This design was run with modified .lib files in place of the original ASAP7 PDK's. Gate delays, capacitances and power were changed (see the excerpt below), so these are not the results of the original ASAP7. The PDK's .lef, .gds and wire RC files are unchanged.

## config.mk

```make
export PLATFORM = asap7
export DESIGN_NAME = writeback_flat
export DESIGN_NICKNAME = d
export VERILOG_FILES = /design/src/rtl/offnariscv_pkg.sv /design/src/rtl/axis_if.sv /design/src/rtl/wb_rr_arbiter.sv /design/src/rtl/writeback.sv /design/src/flat_wrapper.sv
export SDC_FILE = /design/constraint.sdc
export NUM_CORES = 1
export LEC_CHECK = 0
export BUFFER_PORTS_ARGS = -buffer_cell BUFx2_ASAP7_75t_R
export CELL_PAD_IN_SITES_DETAIL_PLACEMENT = 0
export CELL_PAD_IN_SITES_GLOBAL_PLACEMENT = 1
export CORE_ASPECT_RATIO = 0.7
export CORE_MARGIN = 1
export CORE_UTILIZATION = 41
export CORNER = TC
export CTS_CLUSTER_SIZE = 10
export DETAILED_ROUTE_END_ITERATION = 8
export GPL_ROUTABILITY_DRIVEN = 0
export MAX_ROUTING_LAYER = M5
export PLACE_DENSITY = 0.88
export SETUP_SLACK_MARGIN = 2.0
export SYNTH_ARGS = -nofsm -noshare
export SYNTH_HDL_FRONTEND = slang
export SYNTH_HIERARCHICAL = 1
export SYNTH_MINIMUM_KEEP_SIZE = 0
export SYNTH_SLANG_ARGS = --single-unit
export TC_NLDM_LIB_FILES = /design/modified/asap7sc7p5t_AO_RVT_TT_nldm_211120.lib /design/modified/asap7sc7p5t_INVBUF_RVT_TT_nldm_220122.lib /design/modified/asap7sc7p5t_OA_RVT_TT_nldm_211120.lib /design/modified/asap7sc7p5t_SIMPLE_RVT_TT_nldm_211120.lib /design/modified/asap7sc7p5t_SEQ_RVT_TT_nldm_220123.lib
```

## constraint.sdc

```tcl
# times in ps, capacitances in fF
create_clock -name clk -period 363 [get_ports clk]
set_input_delay 108.9 -clock clk [delete_from_list [all_inputs] [get_ports clk]]
set_output_delay 108.9 -clock clk [all_outputs]
set_load 10 [all_outputs]
```

## src/rtl/offnariscv_pkg.sv

```systemverilog
// Shared types for the writeback slice: the register-file result record and execution-unit indices.
package offnariscv_pkg;

   localparam int XLEN = 32;

   localparam int EU_ALU = 0;
   localparam int EU_LSU = 1;
   localparam int EU_CSR = 2;

   typedef struct packed {
      logic [4:0] rd;
   } id_data_t;

   typedef struct packed {
      id_data_t id_data;
   } rf_data_t;

   typedef struct packed {
      rf_data_t rf_data;
   } ex_data_t;

   // One completed result; every execution unit produces this same record.
   typedef struct packed {
      ex_data_t         ex_data;
      logic [XLEN-1:0]  wdata;
   } wbrf_tdata_t;

   // Cyclic index (base + off) mod n, valid for base < n and off < n.
   function automatic int rr_wrap(input int base, input int off, input int n);
      int sum;
      sum = base + off;
      if (sum >= n) begin
         sum = sum - n;
      end
      return sum;
   endfunction

endpackage

```

## src/rtl/axis_if.sv

```systemverilog
// Minimal AXI-Stream style valid/ready/data bundle used between pipeline stages.
interface axis_if #(
   parameter int DATA_W = $bits(offnariscv_pkg::wbrf_tdata_t)
);
   logic              tvalid;
   logic              tready;
   logic [DATA_W-1:0] tdata;

   modport m (output tvalid, output tdata, input tready);
   modport s (input tvalid, input tdata, output tready);
endinterface

```

## src/rtl/wb_rr_arbiter.sv

```systemverilog
// Grant selector for the writeback stage: round-robin with a rotating pointer by default,
// or fixed priority (highest index wins) when WB_FIXED_PRIO_EN is defined.
module wb_rr_arbiter
   import offnariscv_pkg::*;
#(
   parameter int NUM_EU = 3
) (
   input  logic              clk,
   input  logic              rst,
   input  logic [NUM_EU-1:0] req,
   input  logic              advance,
   output logic [NUM_EU-1:0] grant
);

`ifdef WB_FIXED_PRIO_EN

   // Ascending scan lets the highest-index requester overwrite any lower one.
   always_comb begin
      grant = '0;
      for (int i = 0; i < NUM_EU; i++) begin
         if (req[i]) begin
            grant    = '0;
            grant[i] = 1'b1;
         end
      end
   end

   logic unused_fixed;
   assign unused_fixed = ^{clk, rst, advance};

`else

   localparam int PW = (NUM_EU > 1) ? $clog2(NUM_EU) : 1;

   logic [PW-1:0] rr_ptr_q, rr_ptr_d;
   logic [PW-1:0] grant_idx;
   logic          found;
   int            scan_idx;

   always_comb begin
      grant     = '0;
      grant_idx = '0;
      found     = 1'b0;
      scan_idx  = 0;
      for (int k = 0; k < NUM_EU; k++) begin
         scan_idx = rr_wrap(int'(rr_ptr_q), k, NUM_EU);
         if (!found && req[scan_idx]) begin
            found           = 1'b1;
            grant_idx       = PW'(scan_idx);
            grant[scan_idx] = 1'b1;
         end
      end
      rr_ptr_d = rr_ptr_q;
      // The pointer only moves on an actual handshake, to the slot after the winner.
      if (advance && found) begin
         rr_ptr_d = PW'(rr_wrap(int'(grant_idx), 1, NUM_EU));
      end
   end

   always_ff @(posedge clk or negedge rst) begin
      if (!rst) begin
         rr_ptr_q <= '0;
      end else begin
         rr_ptr_q <= rr_ptr_d;
      end
   end

`endif

endmodule

```

## src/rtl/writeback.sv

```systemverilog
// Writeback stage: arbitrates ALU/LSU/CSR results into one registered stream for the register file.
// Build option WB_FIXED_PRIO_EN selects fixed CSR > LSU > ALU priority instead of round-robin.
module writeback
   import offnariscv_pkg::*;
#(
   parameter int NUM_EU    = 3,
   parameter int CNT_WIDTH = 64
) (
   input  logic                 clk,
   input  logic                 rst,
   axis_if.s                    alu_axis_if,
   axis_if.s                    lsu_axis_if,
   axis_if.s                    csr_axis_if,
   axis_if.m                    wbrf_axis_if,
   input  logic                 invalidate,
   output logic                 retire,
   output logic [CNT_WIDTH-1:0] instret
);

   logic [NUM_EU-1:0]    req;
   logic [NUM_EU-1:0]    grant;
   logic [NUM_EU-1:0]    eu_tready;
   wbrf_tdata_t          eu_tdata [NUM_EU];
   wbrf_tdata_t          sel_data;

   logic                 load_en;
   logic                 in_hs;
   logic                 out_hs;

   logic                 out_valid_q, out_valid_d;
   wbrf_tdata_t          out_data_q, out_data_d;
   logic [CNT_WIDTH-1:0] instret_q, instret_d;

   assign req[EU_ALU]      = alu_axis_if.tvalid;
   assign req[EU_LSU]      = lsu_axis_if.tvalid;
   assign req[EU_CSR]      = csr_axis_if.tvalid;
   assign eu_tdata[EU_ALU] = alu_axis_if.tdata;
   assign eu_tdata[EU_LSU] = lsu_axis_if.tdata;
   assign eu_tdata[EU_CSR] = csr_axis_if.tdata;

   assign alu_axis_if.tready = eu_tready[EU_ALU];
   assign lsu_axis_if.tready = eu_tready[EU_LSU];
   assign csr_axis_if.tready = eu_tready[EU_CSR];

   // rst is folded in so EU treadys drop as soon as reset asserts, not at the next edge.
   assign load_en = rst && (!out_valid_q || wbrf_axis_if.tready) && !invalidate;
   assign out_hs  = out_valid_q && wbrf_axis_if.tready;
   assign in_hs   = load_en && (|req);

   wb_rr_arbiter #(
      .NUM_EU (NUM_EU)
   ) u_arb (
      .clk     (clk),
      .rst     (rst),
      .req     (req),
      .advance (in_hs),
      .grant   (grant)
   );

   generate
      for (genvar gi = 0; gi < NUM_EU; gi++) begin : g_eu_tready
         assign eu_tready[gi] = grant[gi] && load_en;
      end
   endgenerate

   always_comb begin
      sel_data = '0;
      for (int i = 0; i < NUM_EU; i++) begin
         if (grant[i]) begin
            sel_data = eu_tdata[i];
         end
      end
   end

   // A result leaving on the same edge as a flush still retires: the register file commits it.
   always_comb begin
      out_valid_d = out_valid_q;
      out_data_d  = out_data_q;
      instret_d   = instret_q + {{(CNT_WIDTH-1){1'b0}}, out_hs};
      if (invalidate) begin
         out_valid_d = 1'b0;
      end else if (in_hs) begin
         out_valid_d = 1'b1;
         out_data_d  = sel_data;
      end else if (out_hs) begin
         out_valid_d = 1'b0;
      end
   end

   always_ff @(posedge clk or negedge rst) begin
      if (!rst) begin
         out_valid_q <= 1'b0;
         out_data_q  <= '0;
         instret_q   <= '0;
      end else begin
         out_valid_q <= out_valid_d;
         out_data_q  <= out_data_d;
         instret_q   <= instret_d;
      end
   end

   assign wbrf_axis_if.tvalid = out_valid_q;
   assign wbrf_axis_if.tdata  = out_data_q;
   assign retire              = out_hs;
   assign instret             = instret_q;

endmodule

```

## src/flat_wrapper.sv

```systemverilog
// flat-port wrapper written by rule: the top's interface ports become plain ports
module writeback_flat import offnariscv_pkg::*;
#(
   parameter int NUM_EU    = 3,
   parameter int CNT_WIDTH = 64
)
  (clk, rst, invalidate, retire, instret, alu_axis_if_tvalid, alu_axis_if_tdata, alu_axis_if_tready, lsu_axis_if_tvalid, lsu_axis_if_tdata, lsu_axis_if_tready, csr_axis_if_tvalid, csr_axis_if_tdata, csr_axis_if_tready, wbrf_axis_if_tvalid, wbrf_axis_if_tdata, wbrf_axis_if_tready);
  axis_if #(.DATA_W(($bits(wbrf_tdata_t)))) alu_axis_if_i ();
  axis_if #(.DATA_W(($bits(wbrf_tdata_t)))) lsu_axis_if_i ();
  axis_if #(.DATA_W(($bits(wbrf_tdata_t)))) csr_axis_if_i ();
  axis_if #(.DATA_W(($bits(wbrf_tdata_t)))) wbrf_axis_if_i ();
  input  logic clk;
  input  logic rst;
  input  logic invalidate;
  output logic retire;
  output logic [CNT_WIDTH-1:0] instret;
  input wire logic [$bits(alu_axis_if_i.tvalid)-1:0] alu_axis_if_tvalid;
  input wire logic [$bits(alu_axis_if_i.tdata)-1:0] alu_axis_if_tdata;
  output wire logic [$bits(alu_axis_if_i.tready)-1:0] alu_axis_if_tready;
  input wire logic [$bits(lsu_axis_if_i.tvalid)-1:0] lsu_axis_if_tvalid;
  input wire logic [$bits(lsu_axis_if_i.tdata)-1:0] lsu_axis_if_tdata;
  output wire logic [$bits(lsu_axis_if_i.tready)-1:0] lsu_axis_if_tready;
  input wire logic [$bits(csr_axis_if_i.tvalid)-1:0] csr_axis_if_tvalid;
  input wire logic [$bits(csr_axis_if_i.tdata)-1:0] csr_axis_if_tdata;
  output wire logic [$bits(csr_axis_if_i.tready)-1:0] csr_axis_if_tready;
  output wire logic [$bits(wbrf_axis_if_i.tvalid)-1:0] wbrf_axis_if_tvalid;
  output wire logic [$bits(wbrf_axis_if_i.tdata)-1:0] wbrf_axis_if_tdata;
  input wire logic [$bits(wbrf_axis_if_i.tready)-1:0] wbrf_axis_if_tready;
  assign alu_axis_if_i.tvalid = alu_axis_if_tvalid;
  assign alu_axis_if_i.tdata = alu_axis_if_tdata;
  assign alu_axis_if_tready = alu_axis_if_i.tready;
  assign lsu_axis_if_i.tvalid = lsu_axis_if_tvalid;
  assign lsu_axis_if_i.tdata = lsu_axis_if_tdata;
  assign lsu_axis_if_tready = lsu_axis_if_i.tready;
  assign csr_axis_if_i.tvalid = csr_axis_if_tvalid;
  assign csr_axis_if_i.tdata = csr_axis_if_tdata;
  assign csr_axis_if_tready = csr_axis_if_i.tready;
  assign wbrf_axis_if_tvalid = wbrf_axis_if_i.tvalid;
  assign wbrf_axis_if_tdata = wbrf_axis_if_i.tdata;
  assign wbrf_axis_if_i.tready = wbrf_axis_if_tready;
  writeback #(.NUM_EU(NUM_EU), .CNT_WIDTH(CNT_WIDTH)) u_core (.clk(clk), .rst(rst), .alu_axis_if(alu_axis_if_i), .lsu_axis_if(lsu_axis_if_i), .csr_axis_if(csr_axis_if_i), .wbrf_axis_if(wbrf_axis_if_i), .invalidate(invalidate), .retire(retire), .instret(instret));
endmodule
```

## asap7_excerpts/config.mk

```make
# Excerpt of asap7/config.mk
# A value set with ?= is a default, which the design's own settings replace.
export DONT_USE_CELLS          = *x1p*_ASAP7* *xp*_ASAP7*
export DONT_USE_CELLS          += SDF* ICG*
export IO_PLACER_H             ?= M4
export IO_PLACER_V             ?= M5
export MIN_ROUTING_LAYER       ?= M2
export MIN_CLK_ROUTING_LAYER   ?= M4
export MAX_ROUTING_LAYER       ?= M7
```

## asap7_excerpts/tech.lef

```lef
# Excerpt of asap7/lef/asap7_tech_1x_201209.lef
LAYER M1
  TYPE ROUTING ;
  DIRECTION VERTICAL ;
  PITCH 0.036 ;
  WIDTH 0.018 ;
END M1
LAYER M2
  TYPE ROUTING ;
  DIRECTION HORIZONTAL ;
  WIDTH 0.018 ;
  PITCH 0.045 0.036 ;
END M2
LAYER M3
  TYPE ROUTING ;
  DIRECTION VERTICAL ;
  PITCH 0.036 ;
  WIDTH 0.018 ;
END M3
LAYER M4
  TYPE ROUTING ;
  DIRECTION HORIZONTAL ;
  PITCH 0.048 ;
  WIDTH 0.024 ;
END M4
LAYER M5
  TYPE ROUTING ;
  DIRECTION VERTICAL ;
  PITCH 0.048 ;
  WIDTH 0.024 ;
END M5
LAYER M6
  TYPE ROUTING ;
  DIRECTION HORIZONTAL ;
  PITCH 0.064 ;
  WIDTH 0.032 ;
END M6
LAYER M7
  TYPE ROUTING ;
  DIRECTION VERTICAL ;
  PITCH 0.064 ;
  WIDTH 0.032 ;
  TYPE ROUTING ;
  DIRECTION VERTICAL ;
END M7
# Excerpt of asap7/lef/asap7sc7p5t_28_R_1x_220121a.lef
SITE asap7sc7p5t
  CLASS CORE ;
  SIZE 0.054 BY 0.270 ;
END asap7sc7p5t
```

## asap7_excerpts/setRC.tcl

```tcl
# Excerpt of asap7/setRC.tcl
# Resistance in kohm and capacitance in fF, per um of wire. Final timing uses extracted values instead.
set_layer_rc -layer M2 -resistance 4.62311E-02 -capacitance 1.84542E-01
set_layer_rc -layer M3 -resistance 3.63251E-02 -capacitance 1.53955E-01
set_layer_rc -layer M4 -resistance 2.03083E-02 -capacitance 1.89434E-01
set_layer_rc -layer M5 -resistance 1.93005E-02 -capacitance 1.71593E-01
set_layer_rc -layer M6 -resistance 1.18619E-02 -capacitance 1.76146E-01
set_layer_rc -layer M7 -resistance 1.25311E-02 -capacitance 1.47030E-01
set_wire_rc -signal -resistance 3.23151E-02 -capacitance 1.73323E-01
set_wire_rc -clock -resistance 5.13971E-02 -capacitance 1.44549E-01
```

## asap7_excerpts/modified/cells.lib

```liberty
/* modified .lib (not the original values) */
/* An excerpt, not the whole library; the values are the modified ones that the flow read. Cells:
   for some kinds of gate, the type with the most total area after synthesis. Some cells of the
   worst setup path after layout are included. Delay tables are given for some arcs of that path,
   cut to the rows and columns near its slews and loads. Where several tables fit an arc's edges,
   the slowest sets its delay; tables that set no delay on this path are left out. The other tables
   are samples, cut to their first index points. All files have the units and conditions of the
   first. Everything else is left out. */
/* /design/modified/asap7sc7p5t_AO_RVT_TT_nldm_211120.lib (modified) */
library (asap7sc7p5t_AO_RVT_TT_nldm_211120) {
  delay_model : table_lookup;
  capacitive_load_unit (1,ff);
  leakage_power_unit : "1pW";
  time_unit : "1ps";
  voltage_unit : "1V";
  nom_voltage : 0.7;
  lu_table_template (delay_template_7x7_x1) {
    variable_1 : input_net_transition;
    variable_2 : total_output_net_capacitance;
  }
  cell (AO221x1_ASAP7_75t_R) {
    area : 0.1458;
    leakage_power () {
      value : 74.2848;
    }
    pin (Y) {
      direction : output;
      function : "(A1 * A2) + (B1 * B2) + (C)";
      max_capacitance : 46.08;
      timing () {
        related_pin : "A1";
        timing_sense : positive_unate;
        timing_type : combinational;
        cell_rise (delay_template_7x7_x1) {
          index_1 ("5, 10, 20");
          index_2 ("0.72, 1.44, 2.88");
          values ( \
            "24.5208, 28.165, 34.4132", \
            "25.9006, 29.5416, 35.7893", \
            "29.0253, 32.6748, 38.9053" \
          );
        }
      }
    }
    pin (A1) {
      direction : input;
      capacitance : 0.31618;
    }
    pin (A2) {
      direction : input;
      capacitance : 0.293196;
    }
    pin (B1) {
      direction : input;
      capacitance : 0.34695;
    }
    pin (B2) {
      direction : input;
      capacitance : 0.324919;
    }
    pin (C) {
      direction : input;
      capacitance : 0.322711;
    }
  }
}
/* /design/modified/asap7sc7p5t_INVBUF_RVT_TT_nldm_220122.lib (modified) */
library (asap7sc7p5t_INVBUF_RVT_TT_nldm_211120) {
  lu_table_template (delay_template_7x7_x1) {
    variable_1 : input_net_transition;
    variable_2 : total_output_net_capacitance;
  }
  cell (BUFx12f_ASAP7_75t_R) {
    area : 0.26244;
    pin (Y) {
      direction : output;
      function : "A";
      max_capacitance : 368.64;
      timing () {
        related_pin : "A";
        timing_sense : positive_unate;
        timing_type : combinational;
        cell_fall (delay_template_7x7_x1) {
          index_1 ("5, 10");
          index_2 ("5.76, 11.52");
          values ( \
            "15.4404, 17.6829", \
            "17.2153, 19.4639" \
          );
        }
      }
    }
    pin (A) {
      direction : input;
      capacitance : 1.52287;
    }
  }
  cell (BUFx2_ASAP7_75t_R) {
    area : 0.0729;
    leakage_power () {
      value : 87.3126;
    }
    pin (Y) {
      direction : output;
      function : "A";
      max_capacitance : 92.16;
    }
    pin (A) {
      direction : input;
      capacitance : 0.347281;
    }
  }
  cell (INVx1_ASAP7_75t_R) {
    area : 0.04374;
    leakage_power () {
      value : 25.0678;
    }
    pin (Y) {
      direction : output;
      function : "!A";
      max_capacitance : 46.08;
    }
    pin (A) {
      direction : input;
      capacitance : 0.619928;
    }
  }
  cell (INVx4_ASAP7_75t_R) {
    area : 0.08748;
    pin (Y) {
      direction : output;
      function : "!A";
      max_capacitance : 184.32;
      timing () {
        related_pin : "A";
        timing_sense : negative_unate;
        timing_type : combinational;
        cell_rise (delay_template_7x7_x1) {
          index_1 ("20, 40");
          index_2 ("2.88, 5.76, 11.52");
          values ( \
            "11.4758, 15.3981, 21.5914", \
            "15.413, 20.8127, 28.8695" \
          );
        }
      }
    }
    pin (A) {
      direction : input;
      capacitance : 2.33645;
    }
  }
}
/* /design/modified/asap7sc7p5t_OA_RVT_TT_nldm_211120.lib (modified) */
library (asap7sc7p5t_OA_RVT_TT_nldm_211120) {
  lu_table_template (delay_template_7x7_x1) {
    variable_1 : input_net_transition;
    variable_2 : total_output_net_capacitance;
  }
  cell (OA211x2_ASAP7_75t_R) {
    area : 0.11664;
    pin (Y) {
      direction : output;
      function : "(A1 * B * C) + (A2 * B * C)";
      max_capacitance : 92.16;
      timing () {
        related_pin : "C";
        timing_sense : positive_unate;
        timing_type : combinational;
        when : "(A1 * A2 * B)";
        cell_fall (delay_template_7x7_x1) {
          index_1 ("10, 20");
          index_2 ("2.88, 5.76, 11.52");
          values ( \
            "46.5718, 53.5915, 65.2305", \
            "50.3341, 57.3212, 69.0735" \
          );
        }
      }
    }
    pin (A1) {
      direction : input;
      capacitance : 0.356307;
    }
    pin (A2) {
      direction : input;
      capacitance : 0.377343;
    }
    pin (B) {
      direction : input;
      capacitance : 0.287483;
    }
    pin (C) {
      direction : input;
      capacitance : 0.295251;
    }
  }
  cell (OA21x2_ASAP7_75t_R) {
    area : 0.10206;
    leakage_power () {
      value : 140.479;
    }
    pin (Y) {
      direction : output;
      function : "(A1 * B) + (A2 * B)";
      max_capacitance : 92.16;
    }
    pin (A1) {
      direction : input;
      capacitance : 0.404919;
    }
    pin (A2) {
      direction : input;
      capacitance : 0.42697;
    }
    pin (B) {
      direction : input;
      capacitance : 0.418037;
    }
  }
  cell (OAI21x1_ASAP7_75t_R) {
    area : 0.11664;
    pin (Y) {
      direction : output;
      function : "(!A1 * !A2) + (!B)";
      max_capacitance : 46.08;
      timing () {
        related_pin : "A2";
        timing_sense : negative_unate;
        timing_type : combinational;
        cell_fall (delay_template_7x7_x1) {
          index_1 ("5, 10");
          index_2 ("0.72, 1.44");
          values ( \
            "8.6521, 10.9299", \
            "9.97391, 12.2711" \
          );
        }
      }
    }
    pin (A1) {
      direction : input;
      capacitance : 0.812052;
    }
    pin (A2) {
      direction : input;
      capacitance : 0.695323;
    }
    pin (B) {
      direction : input;
      capacitance : 0.913004;
    }
  }
}
/* /design/modified/asap7sc7p5t_SIMPLE_RVT_TT_nldm_211120.lib (modified) */
library (asap7sc7p5t_SIMPLE_RVT_TT_nldm_211120) {
  lu_table_template (delay_template_7x7_x1) {
    variable_1 : input_net_transition;
    variable_2 : total_output_net_capacitance;
  }
  power_lut_template (power_template_7x7_x1) {
    variable_1 : input_transition_time;
    variable_2 : total_output_net_capacitance;
  }
  cell (AND2x2_ASAP7_75t_R) {
    area : 0.08748;
    leakage_power () {
      value : 79.3866;
    }
    pin (Y) {
      direction : output;
      function : "(A * B)";
      max_capacitance : 92.16;
    }
    pin (A) {
      direction : input;
      capacitance : 0.44466;
    }
    pin (B) {
      direction : input;
      capacitance : 0.484216;
    }
  }
  cell (AND2x4_ASAP7_75t_R) {
    area : 0.1458;
    pin (Y) {
      direction : output;
      function : "(A * B)";
      max_capacitance : 184.32;
      timing () {
        related_pin : "A";
        timing_sense : positive_unate;
        timing_type : combinational;
        cell_rise (delay_template_7x7_x1) {
          index_1 ("5, 10, 20");
          index_2 ("2.88, 5.76");
          values ( \
            "14.2959, 16.9906", \
            "15.2043, 17.9044", \
            "16.9047, 19.5942" \
          );
        }
        cell_fall (delay_template_7x7_x1) {
          index_1 ("10, 20, 40, 80");
          index_2 ("2.88, 5.76, 11.52");
          values ( \
            "15.7789, 18.095, 22.0567", \
            "18.562, 20.8912, 24.8323", \
            "23.5842, 25.9116, 29.9243", \
            "30.7207, 33.296, 37.4576" \
          );
        }
      }
    }
    pin (A) {
      direction : input;
      capacitance : 0.940994;
    }
    pin (B) {
      direction : input;
      capacitance : 0.907504;
    }
  }
  cell (NAND2x1_ASAP7_75t_R) {
    area : 0.08748;
    leakage_power () {
      value : 77.5502;
    }
    pin (Y) {
      direction : output;
      function : "(!A) + (!B)";
      max_capacitance : 46.08;
      timing () {
        related_pin : "A";
        timing_sense : negative_unate;
        timing_type : combinational;
        cell_rise (delay_template_7x7_x1) {
          index_1 ("5, 10");
          index_2 ("0.72, 1.44");
          values ( \
            "11.2073, 14.4086", \
            "13.0599, 16.3663" \
          );
        }
      }
    }
    pin (A) {
      direction : input;
      capacitance : 0.782245;
    }
    pin (B) {
      direction : input;
      capacitance : 0.782361;
    }
  }
  cell (NOR2x1_ASAP7_75t_R) {
    area : 0.08748;
    leakage_power () {
      value : 54.9821;
    }
    pin (Y) {
      direction : output;
      function : "(!A * !B)";
      max_capacitance : 46.08;
      timing () {
        related_pin : "A";
        timing_sense : negative_unate;
        timing_type : combinational;
        cell_rise (delay_template_7x7_x1) {
          index_1 ("5, 10");
          index_2 ("0.72, 1.44, 2.88");
          values ( \
            "7.78677, 10.1407, 14.778", \
            "9.04829, 11.4208, 16.0822" \
          );
        }
      }
    }
    pin (A) {
      direction : input;
      capacitance : 0.881197;
    }
    pin (B) {
      direction : input;
      capacitance : 0.895118;
    }
  }
  cell (OR4x1_ASAP7_75t_R) {
    area : 0.10206;
    leakage_power () {
      value : 48.8548;
    }
    pin (Y) {
      direction : output;
      function : "(A) + (B) + (C) + (D)";
      max_capacitance : 46.08;
      timing () {
        related_pin : "A";
        timing_sense : positive_unate;
        timing_type : combinational;
        cell_rise (delay_template_7x7_x1) {
          index_1 ("5, 10");
          index_2 ("0.72, 1.44, 2.88");
          values ( \
            "11.8769, 14.5747, 19.699", \
            "13.3684, 16.0535, 21.1825" \
          );
        }
      }
      internal_power () {
        related_pin : "D";
        rise_power (power_template_7x7_x1) {
          index_1 ("5, 10, 20");
          index_2 ("0.72, 1.44");
          values ( \
            "0.0731084, 0.0761163", \
            "0.0707715, 0.0736358", \
            "0.0677538, 0.0698359" \
          );
        }
      }
    }
    pin (A) {
      direction : input;
      capacitance : 0.584252;
    }
    pin (B) {
      direction : input;
      capacitance : 0.540818;
    }
    pin (C) {
      direction : input;
      capacitance : 0.536821;
    }
    pin (D) {
      direction : input;
      capacitance : 0.555887;
    }
  }
  cell (TIEHIx1_ASAP7_75t_R) {
    area : 0.04374;
    leakage_power () {
      value : 0.587478;
    }
    pin (H) {
      direction : output;
      function : "1";
    }
  }
  cell (XNOR2x2_ASAP7_75t_R) {
    area : 0.16038;
    leakage_power () {
      value : 205.787;
    }
    pin (Y) {
      direction : output;
      function : "(A * B) + (!A * !B)";
      max_capacitance : 92.16;
      timing () {
        related_pin : "A";
        timing_sense : positive_unate;
        timing_type : combinational;
        when : "B";
        cell_rise (delay_template_7x7_x1) {
          index_1 ("5, 10");
          index_2 ("1.44, 2.88");
          values ( \
            "25.6957, 30.0322", \
            "27.0505, 31.3865" \
          );
        }
      }
      internal_power () {
        related_pin : "B";
        when : "!A";
        rise_power (power_template_7x7_x1) {
          index_1 ("5, 10");
          index_2 ("1.44, 2.88, 5.76");
          values ( \
            "0.367268, 0.373147, 0.378923", \
            "0.364299, 0.369934, 0.375499" \
          );
        }
      }
    }
    pin (A) {
      direction : input;
      capacitance : 0.768397;
    }
    pin (B) {
      direction : input;
      capacitance : 0.742875;
    }
  }
}
/* /design/modified/asap7sc7p5t_SEQ_RVT_TT_nldm_220123.lib (modified) */
library (asap7sc7p5t_SEQ_RVT_TT_nldm_220123) {
  lu_table_template (delay_template_7x7) {
    variable_1 : input_net_transition;
    variable_2 : total_output_net_capacitance;
  }
  power_lut_template (passive_power_template_7x1) {
    variable_1 : input_transition_time;
  }
  cell (DFFASRHQNx1_ASAP7_75t_R) {
    area : 0.37908;
    leakage_power () {
      value : 213.531;
    }
    pin (QN) {
      direction : output;
      function : "IQN";
      max_capacitance : 46.08;
      timing () {
        related_pin : "CLK";
        timing_sense : non_unate;
        timing_type : rising_edge;
        cell_fall (delay_template_7x7) {
          index_1 ("20, 40");
          index_2 ("2.88, 5.76, 11.52");
          values ( \
            "48.4452, 57.4443, 71.9305", \
            "52.2425, 61.2443, 75.7408" \
          );
        }
      }
    }
    pin (CLK) {
      direction : input;
      capacitance : 0.333287;
      internal_power () {
        when : "(!D * !RESETN * !SETN * !QN)";
        rise_power (passive_power_template_7x1) {
          index_1 ("5, 10, 20");
          values ( \
            "0.210941, 0.208645, 0.20479" \
          );
        }
      }
    }
    pin (D) {
      direction : input;
      capacitance : 0.404409;
    }
    pin (RESETN) {
      direction : input;
      capacitance : 0.532649;
    }
    pin (SETN) {
      direction : input;
      capacitance : 0.777204;
    }
    ff (IQN,IQNN) {
      clear : "!SETN";
      clocked_on : "CLK";
      next_state : "!D";
      preset : "!RESETN";
    }
  }
}
```

Results with the modified .lib:
# [Word-level counts from Yosys, hierarchy flattened]
# Cells that the tools add are included.
[classes] n_addsub=8 magnitude_cmp=10 muxes=34 bitwise_logic=3 reduce_logical=21
[op_table] operator="2-to-1 mux 37 bit" count=3
[op_table] operator="greater-or-equal comparator 32 x 1 -> 1 bit, second input constant" count=3
[op_table] operator="less-than comparator 32 x 4 -> 1 bit, second input constant" count=3
[op_table] operator="2-to-1 mux 32 bit" count=3
[op_table] operator="adder 64 x 1 -> 64 bit" count=1
[op_table] operator="2-to-1 mux 1 bit" count=15
[op_table] operator="logical AND 1 bit" count=13
[op_table] operator="greater-or-equal comparator 3 x 2 -> 1 bit, second input constant" count=3
[op_table] operator="2-to-1 mux 3 bit" count=3
[op_table] operator="2-to-1 mux 2 bit" count=4
[op_table] operator="subtractor 3 x 2 -> 4 bit, second input constant" count=2
[op_table] operator="adder 2 x 1 -> 3 bit, second input constant" count=2
[op_table] operator="binary-select mux 1 bit (select 2 bit)" count=3
[op_table] operator="demux 1 bit (select 2 bit)" count=3
[op_table] operator="bitwise OR 3 bit" count=2
[op_table] operator="zero test 1 bit" count=4
[op_table] operator="adder 2 x 2 -> 3 bit, second input constant" count=1
[op_table] operator="nonzero test 3 bit" count=1
[op_table] operator="OR reduction 3 bit" count=1
[op_table] operator="subtractor 2 x 2 -> 3 bit, second input constant" count=1
[op_table] operator="greater-or-equal comparator 2 bit, second input constant" count=1
[op_table] operator="AND reduction 2 bit" count=1
[op_table] operator="subtractor 2 bit, second input constant" count=1
[op_table] operator="logical OR 1 bit" count=1
[op_table] operator="inverter 1 bit" count=1
[word_totals] register_bits=104 input_bits=118 output_inout_bits=106

# [Longest topological paths before layout]
[logic_depth] word_depth=15 ltp_mapped=13 depth_no_buf=9

# [Modules after synthesis]
# The synthesis kept the hierarchy.
[modules_own_cells] mod="writeback" n_inst=1 cells_per_inst=657 area_each_um2=90.688 seq_area_each_um2=38.666
[modules_own_cells] mod="wb_rr_arbiter" n_inst=1 cells_per_inst=29 area_each_um2=3.980 seq_area_each_um2=0.758

# [Least setup slack after synthesis]
# Ideal clock, no wire load.
[synth_path] path_kind="input -> output" startpoint="input port csr_axis_if_tvalid" endpoint="output port lsu_axis_if_tready" arrival_ps=258.8 slack_ps=-4.7 path_stages=7 cell_sequence="AND2x4 -> OAI21x1 -> OA211x2 -> BUFx6f -> BUFx2 -> BUFx2 -> AND2x2"
[synth_via] elab_chain_len=11 elab_cells_between_ends=21
[synth_lines] element="start: declaration" line_no="flat_wrapper.sv:23" text="input wire logic [$bits(csr_axis_if_i.tvalid)-1:0] csr_axis_if_tvalid;"
[synth_lines] element="binary-select mux 1 bit (select 2 bit)" line_no="wb_rr_arbiter.sv:47" text="if (!found && req[scan_idx]) begin"
[synth_lines] element="2-to-1 mux 1 bit (not written as such) (2 in a row)" line_no="wb_rr_arbiter.sv:47"
[synth_lines] element="2-to-1 mux 1 bit" line_no="wb_rr_arbiter.sv:47"
[synth_lines] element="zero test 1 bit" line_no="wb_rr_arbiter.sv:47"
[synth_lines] element="logical AND 1 bit" line_no="wb_rr_arbiter.sv:47"
[synth_lines] element="2-to-1 mux 1 bit" line_no="wb_rr_arbiter.sv:47"
[synth_lines] element="zero test 1 bit" line_no="wb_rr_arbiter.sv:47"
[synth_lines] element="logical AND 1 bit" line_no="wb_rr_arbiter.sv:47"
[synth_lines] element="2-to-1 mux 3 bit *" line_no="wb_rr_arbiter.sv:47"
[synth_lines] element="named net u_core.grant[1]" line_no="writeback.sv:21" text="logic [NUM_EU-1:0] grant;"
[synth_lines] element="logical AND 1 bit *" line_no="writeback.sv:62" text="assign eu_tready[gi] = grant[gi] && load_en;"
[synth_lines] element="end: declaration" line_no="flat_wrapper.sv:22" text="output wire logic [$bits(lsu_axis_if_i.tready)-1:0] lsu_axis_if_tready;"
# The timed path passes the listed nets; every way through them passes the cells marked *. The select of a mux whose other input is x is not followed.

# [Final worst setup path]
[layout_path] startpoint="register u_core.u_arb.rr_ptr_q[1]" endpoint="output port lsu_axis_if_tready"
[layout_via] elab_chain_len=13 elab_cells_between_ends=47
[layout_lines] element="start: declaration" line_no="wb_rr_arbiter.sv:35" text="logic [PW-1:0] rr_ptr_q, rr_ptr_d;"
[layout_lines] element="start signal: assignment" line_no="wb_rr_arbiter.sv:64" text="rr_ptr_q <= rr_ptr_d;"
[layout_lines] element="parallel branches: the longest is 11 deep, another holds greater-or-equal comparator 32 x 1 -> 1 bit"
[layout_lines] element="2-to-1 mux 3 bit *" line_no="wb_rr_arbiter.sv:47"
[layout_lines] element="named net u_core.grant[1]" line_no="writeback.sv:21"
[layout_lines] element="logical AND 1 bit *" line_no="writeback.sv:62"
# Mark *: on every way through the listed nets, which the timed path passes. The select of a mux whose other input is x is not followed.

# [The excerpt's cells in the synthesized netlist]
[synth_cells_by_type] cell_type="DFFASRHQNx1" count=104 total_area_um2=39.424
[synth_cells_by_type] cell_type="OR4x1" count=68 total_area_um2=6.940
[synth_cells_by_type] cell_type="XNOR2x2" count=43 total_area_um2=6.896
[synth_cells_by_type] cell_type="BUFx2" count=81 total_area_um2=5.905
[synth_cells_by_type] cell_type="AO221x1" count=36 total_area_um2=5.249
[synth_cells_by_type] cell_type="INVx1" count=108 total_area_um2=4.724
[synth_cells_by_type] cell_type="NOR2x1" count=48 total_area_um2=4.199
[synth_cells_by_type] cell_type="OA21x2" count=37 total_area_um2=3.776
[synth_cells_by_type] cell_type="AND2x2" count=8 total_area_um2=0.700
[synth_cells_by_type] cell_type="BUFx12f" count=2 total_area_um2=0.525
[synth_cells_by_type] cell_type="OA211x2" count=3 total_area_um2=0.350
[synth_cells_by_type] cell_type="OAI21x1" count=3 total_area_um2=0.350
[synth_cells_by_type] cell_type="AND2x4" count=2 total_area_um2=0.292
[synth_cells_by_type] cell_type="INVx4" count=1 total_area_um2=0.087
[synth_cells_by_type] cell_type="NAND2x1" count=1 total_area_um2=0.087
[synth_cells_by_type] cell_type="TIEHIx1" count=2 total_area_um2=0.087
[synth_cells_by_type] cell_type="types not in the excerpt (14)" count=139 total_area_um2=15.076
[synth_cells_by_type] cell_type="total" count=686 total_area_um2=94.668

# [Cell delays on the worst setup path of the routed design]
# With extracted wires. A load is pins plus wire; the timer also models wire resistance, so a delay can differ from the table's value at that load.
[layout_path_start] path_kind="register -> output" launch_clock_arrival_ps=59.5
[layout_path_arcs] cell_type="DFFASRHQNx1" pins="CLK -> QN" edges="rise -> fall" input_wire_delay_ps=0.0 in_slew_ps=25.3 fanout=5 load_fF=5.68 arc_delay_ps=57.9 t_out_ps=117.3
[layout_path_arcs] cell_type="INVx4" pins="A -> Y" edges="fall -> rise" input_wire_delay_ps=0.8 in_slew_ps=38.8 fanout=4 load_fF=2.48 arc_delay_ps=14.4 t_out_ps=132.5
[layout_path_arcs] cell_type="AND2x4" pins="A -> Y" edges="rise -> rise" input_wire_delay_ps=0.2 in_slew_ps=15.9 fanout=3 load_fF=2.30 arc_delay_ps=15.6 t_out_ps=148.3
[layout_path_arcs] cell_type="OAI21x1" pins="A2 -> Y" edges="rise -> fall" input_wire_delay_ps=0.1 in_slew_ps=7.7 fanout=1 load_fF=0.37 arc_delay_ps=8.2 t_out_ps=156.7
[layout_path_arcs] cell_type="OA211x2" pins="C -> Y" edges="fall -> fall" input_wire_delay_ps=0.0 in_slew_ps=10.1 fanout=4 load_fF=3.40 arc_delay_ps=47.8 t_out_ps=204.5
[layout_path_arcs] cell_type="AND2x4" pins="A -> Y" edges="fall -> fall" input_wire_delay_ps=0.3 in_slew_ps=24.5 fanout=1 load_fF=1.59 arc_delay_ps=18.6 t_out_ps=223.4
[layout_path_arcs] cell_type="BUFx12f" pins="A -> Y" edges="fall -> fall" input_wire_delay_ps=0.1 in_slew_ps=5.9 fanout=1 load_fF=10.61 arc_delay_ps=16.7 t_out_ps=240.2
[layout_capture] arrival_ps=242.1 t_required_ps=254.1 slack_ps=12.0

Results with the modified .lib:
==> impl_metrics.json <==
{
  "worstSetupStartpointType": "flip-flop",
  "wl_per_cell_um": 2.22,
  "power_frac_seq": 0.313,
  "combPwrFrac": 0.564,
  "synth.avg_cell_area_um2": 0.138,
  "holdWs_ps": 52.4,
  "antennaDiodeCount": 0,
  "total_power_uw": 1200,
  "area_growth_syn_to_layout_pct": 22.1,
  "cap_violations": 0,
  "layout_commonest_cell": "BUFx2",
  "max_slew.worst_pin.slew_ps": 152,
  "min_period_over_period": 0.967,
  "grt_pass1_wl_um": 3490,
  "worstPathArrival_ps": 242,
  "endpoint_kind": "output pin",
  "syn-instance-count": 686,
  "synth_top_area_share": 0.416,
  "drive_above_1_share": 0.380,
  "clkSlewWorstSetupHoldPaths_ps": 25,
  "dr.pass1.iters": 6,
  "chipHeight_um": 14.7,
  "core_um2": 225,
  "final.fill_count": 1226,
  "grt.overflow.total": 0,
  "cts_tree": "built",
  "grt_pass1_vias": 6781,
  "synth_area_um2": 94.7,
  "wirelength_um": 2330,
  "rsz0062_at_grt": "yes",
  "setup_viol": 0,
  "ys_top_cells_by_area": "DFFASRHQNx1 (42%), OR4x1 (7.3%), XNOR2x2 (7.3%)",
  "hp-class": "flip-flop to flip-flop",
  "fmax_mhz": 2850,
  "r2r-end": "u_core/wbrf_axis_if.tdata[13]$_DFFE_PN0P_",
  "final_core_util": 0.515,
  "ys_warn_count": 34,
  "worstSetupPathType": "flip-flop to output pin",
  "relSlewSlack": 0.524,
  "finClkSkew_ps": 4.86,
  "place_inst": 1027,
  "final_cell_mix": "BUFx2 (222), INVx1 (108), DFFASRHQNx1 (104), TIEHIx1 (104), OR4x1 (68)",
  "timing.critical_path.from": "u_core/u_arb/rr_ptr_q[1]$_DFFE_PN0P_",
  "clock_tree.buffer_depth": 2,
  "grt_usage": 0.121,
  "ant_nets": 0,
  "p_switching_uw": 595,
  "p_per_area_nw_per_um2": 10400,
  "clkPwrFrac": 0.123,
  "cts_num_sinks": 104,
  "hold_viol": 0,
  "clock_latency_ps": 60,
  "regToRegSetupSlack_ps": 62,
  "drtIter0Drc": 267,
  "timing.rr.start": "u_core/u_arb/rr_ptr_q[1]$_DFFE_PN0P_",
  "via_count": 7412,
  "p_leak_uw": 0.0513,
  "path_max_fanout": 5,
  "cp_data_required_time_ps": 254,
  "sw_frac_of_total": 0.496,
  "synth_top_area_cell": "DFFASRHQNx1",
  "dieArea_um2": 297,
  "layout_min_cycle_time_ps": 351,
  "tns_ps": 0,
  "htree_levels": 3,
  "core.rowCount": 46,
  "die_w_um": 20.2,
  "p_int_uw": 604,
  "dp_hpwl_um": 1800,
  "cp-endpoint": "lsu_axis_if_tready",
  "cts_root_buf": "BUFx4",
  "viasPerCell": 7.07,
  "yosysSeqAreaShare": 0.416,
  "start_util": 0.421,
  "reg2reg_depth": 9,
  "io_buffers": 223,
  "slew_viol_final": 0,
  "drc": 0,
  "layout.cells.non_filler": 1049,
  "status": "finished, final reports clean",
  "grt_start_max_net_pins": 95,
  "cts_inserted_buffers": 9,
  "io_pins": 224,
  "hold_buffers": 0,
  "vdd.ir_drop.worst_uv": 2870,
  "ys_seq_elements": 104,
  "synthDistinctLibCells": 30,
  "num-nets-final": 1070
}
worst min path at each step:
stage                                               from  slack (ps)  cells past startpoint                                        end
5_1_grt        u_core/wbrf_axis_if.tdata[21]$_DFFE_PN0P_          56                      2  u_core/wbrf_axis_if.tdata[21]$_DFFE_PN0P_
3_5_place_dp   u_core/wbrf_axis_if.tdata[36]$_DFFE_PN0P_          53                      2  u_core/wbrf_axis_if.tdata[36]$_DFFE_PN0P_
4_1_cts                     u_core/instret[60]$_DFF_PN0_          53                      2               u_core/instret[60]$_DFF_PN0_
3_3_place_gp                u_core/instret[60]$_DFF_PN0_          53                      2               u_core/instret[60]$_DFF_PN0_
2_1_floorplan               u_core/instret[30]$_DFF_PN0_          61                      2               u_core/instret[31]$_DFF_PN0_
6_report                    u_core/instret[60]$_DFF_PN0_          52                      2               u_core/instret[60]$_DFF_PN0_
kinds of logic (layout without fill, tap and decap cells):
kind of cell	after synthesis	count (layout)	share of synthesized area
buf+inv	200	369	0.128
simple gates	191	191	0.195
compound gates	125	125	0.148
flops	104	104	0.416
xor+xnor	64	64	0.112
other cells	2	104	0.000924
power by group through the flow:
| stage | Combinational (µW) | Clock (µW) | Sequential (µW) |
|---|---|---|---|
| 3_3_place_gp | 651 | 0 | 384 |
| 3_5_place_dp | 654 | 0 | 384 |
| 4_1_cts | 669 | 151 | 376 |
| 6_report | 676 | 147 | 376 |
| 2_1_floorplan | 609 | 0 | 356 |
| 5_1_grt | 703 | 161 | 382 |
cell type report:
type,instances,area (µm²),share of cell area
Clock inverter,4,0.277,0.00240
Timing Repair Buffer,244,19.5,0.169
Multi-Input combinational cell,380,43.1,0.373
Inverter,109,4.81,0.0416
Tie cell,104,4.55,0.0393
Sequential cell,104,39.4,0.341
Tap cell,92,2.68,0.0232
Clock buffer,12,1.22,0.0106
flip-flops by register name, indices dropped and copies added, names as in the netlist:
register                    count
u_core/instret                 64
u_core/wbrf_axis_if.tdata      37
u_core/u_arb/rr_ptr_q           2
u_core/wbrf_axis_if.tvalid      1
layer usage:
metal  routed length, µm  track usage  part of all wire
M4                   251       0.0300              0.11
M3                   988        0.165              0.42
M5                   192       0.0412             0.082
M7                     0            -                 0
M2                   902        0.224              0.39
M6                     0            -                 0
synth_stat cells:
| master | count |
|---|---|
| OAI22x1 | 2 |
| INVx4 | 1 |
| OAI21x1 | 3 |
| OR3x1 | 30 |
| AO22x1 | 1 |
| DFFASRHQNx1 | 104 |
| AND3x1 | 2 |
| OR5x1 | 21 |
| NOR2x1 | 48 |
| AO21x1 | 40 |
| OR2x2 | 10 |
| OA21x2 | 37 |
| AO32x1 | 2 |
| OR4x1 | 68 |
| INVx1 | 108 |
| NAND2x1 | 1 |
| AND2x2 | 8 |
| BUFx2 | 81 |
| BUFx4f | 1 |
| BUFx3 | 5 |
| BUFx6f | 2 |
| AO221x1 | 36 |
| AND2x4 | 2 |
| TIEHIx1 | 2 |
| XNOR2x2 | 43 |
| BUFx12f | 2 |
| AOI211x1 | 1 |
| OA211x2 | 3 |
| AND4x1 | 1 |
| XNOR2x1 | 21 |
worst max-delay path, cell delays in order, from the launching register on:
cell and delay [ps]:
DFFASRHQNx1 58, INVx4 14, AND2x4 16, OAI21x1 8, OA211x2 48, AND2x4 19
BUFx12f 17
stage by stage:
step	cell area, µm²	worst slack (ps)
2_1_floorplan	99.2	4.89
3_3_place_gp	113	6.00
3_5_place_dp	113	4.62
4_1_cts	115	3.61
5_1_grt	116	0.175
6_report	116	12.0
repair_timing:
item,CTS,global route
setup buffers,3,3
resized for setup,1,4
endpoints found under the setup margin,2,3
pin swaps,0,1
cloned,0,0
No activity file was read; power rests on OpenSTA's default activity.
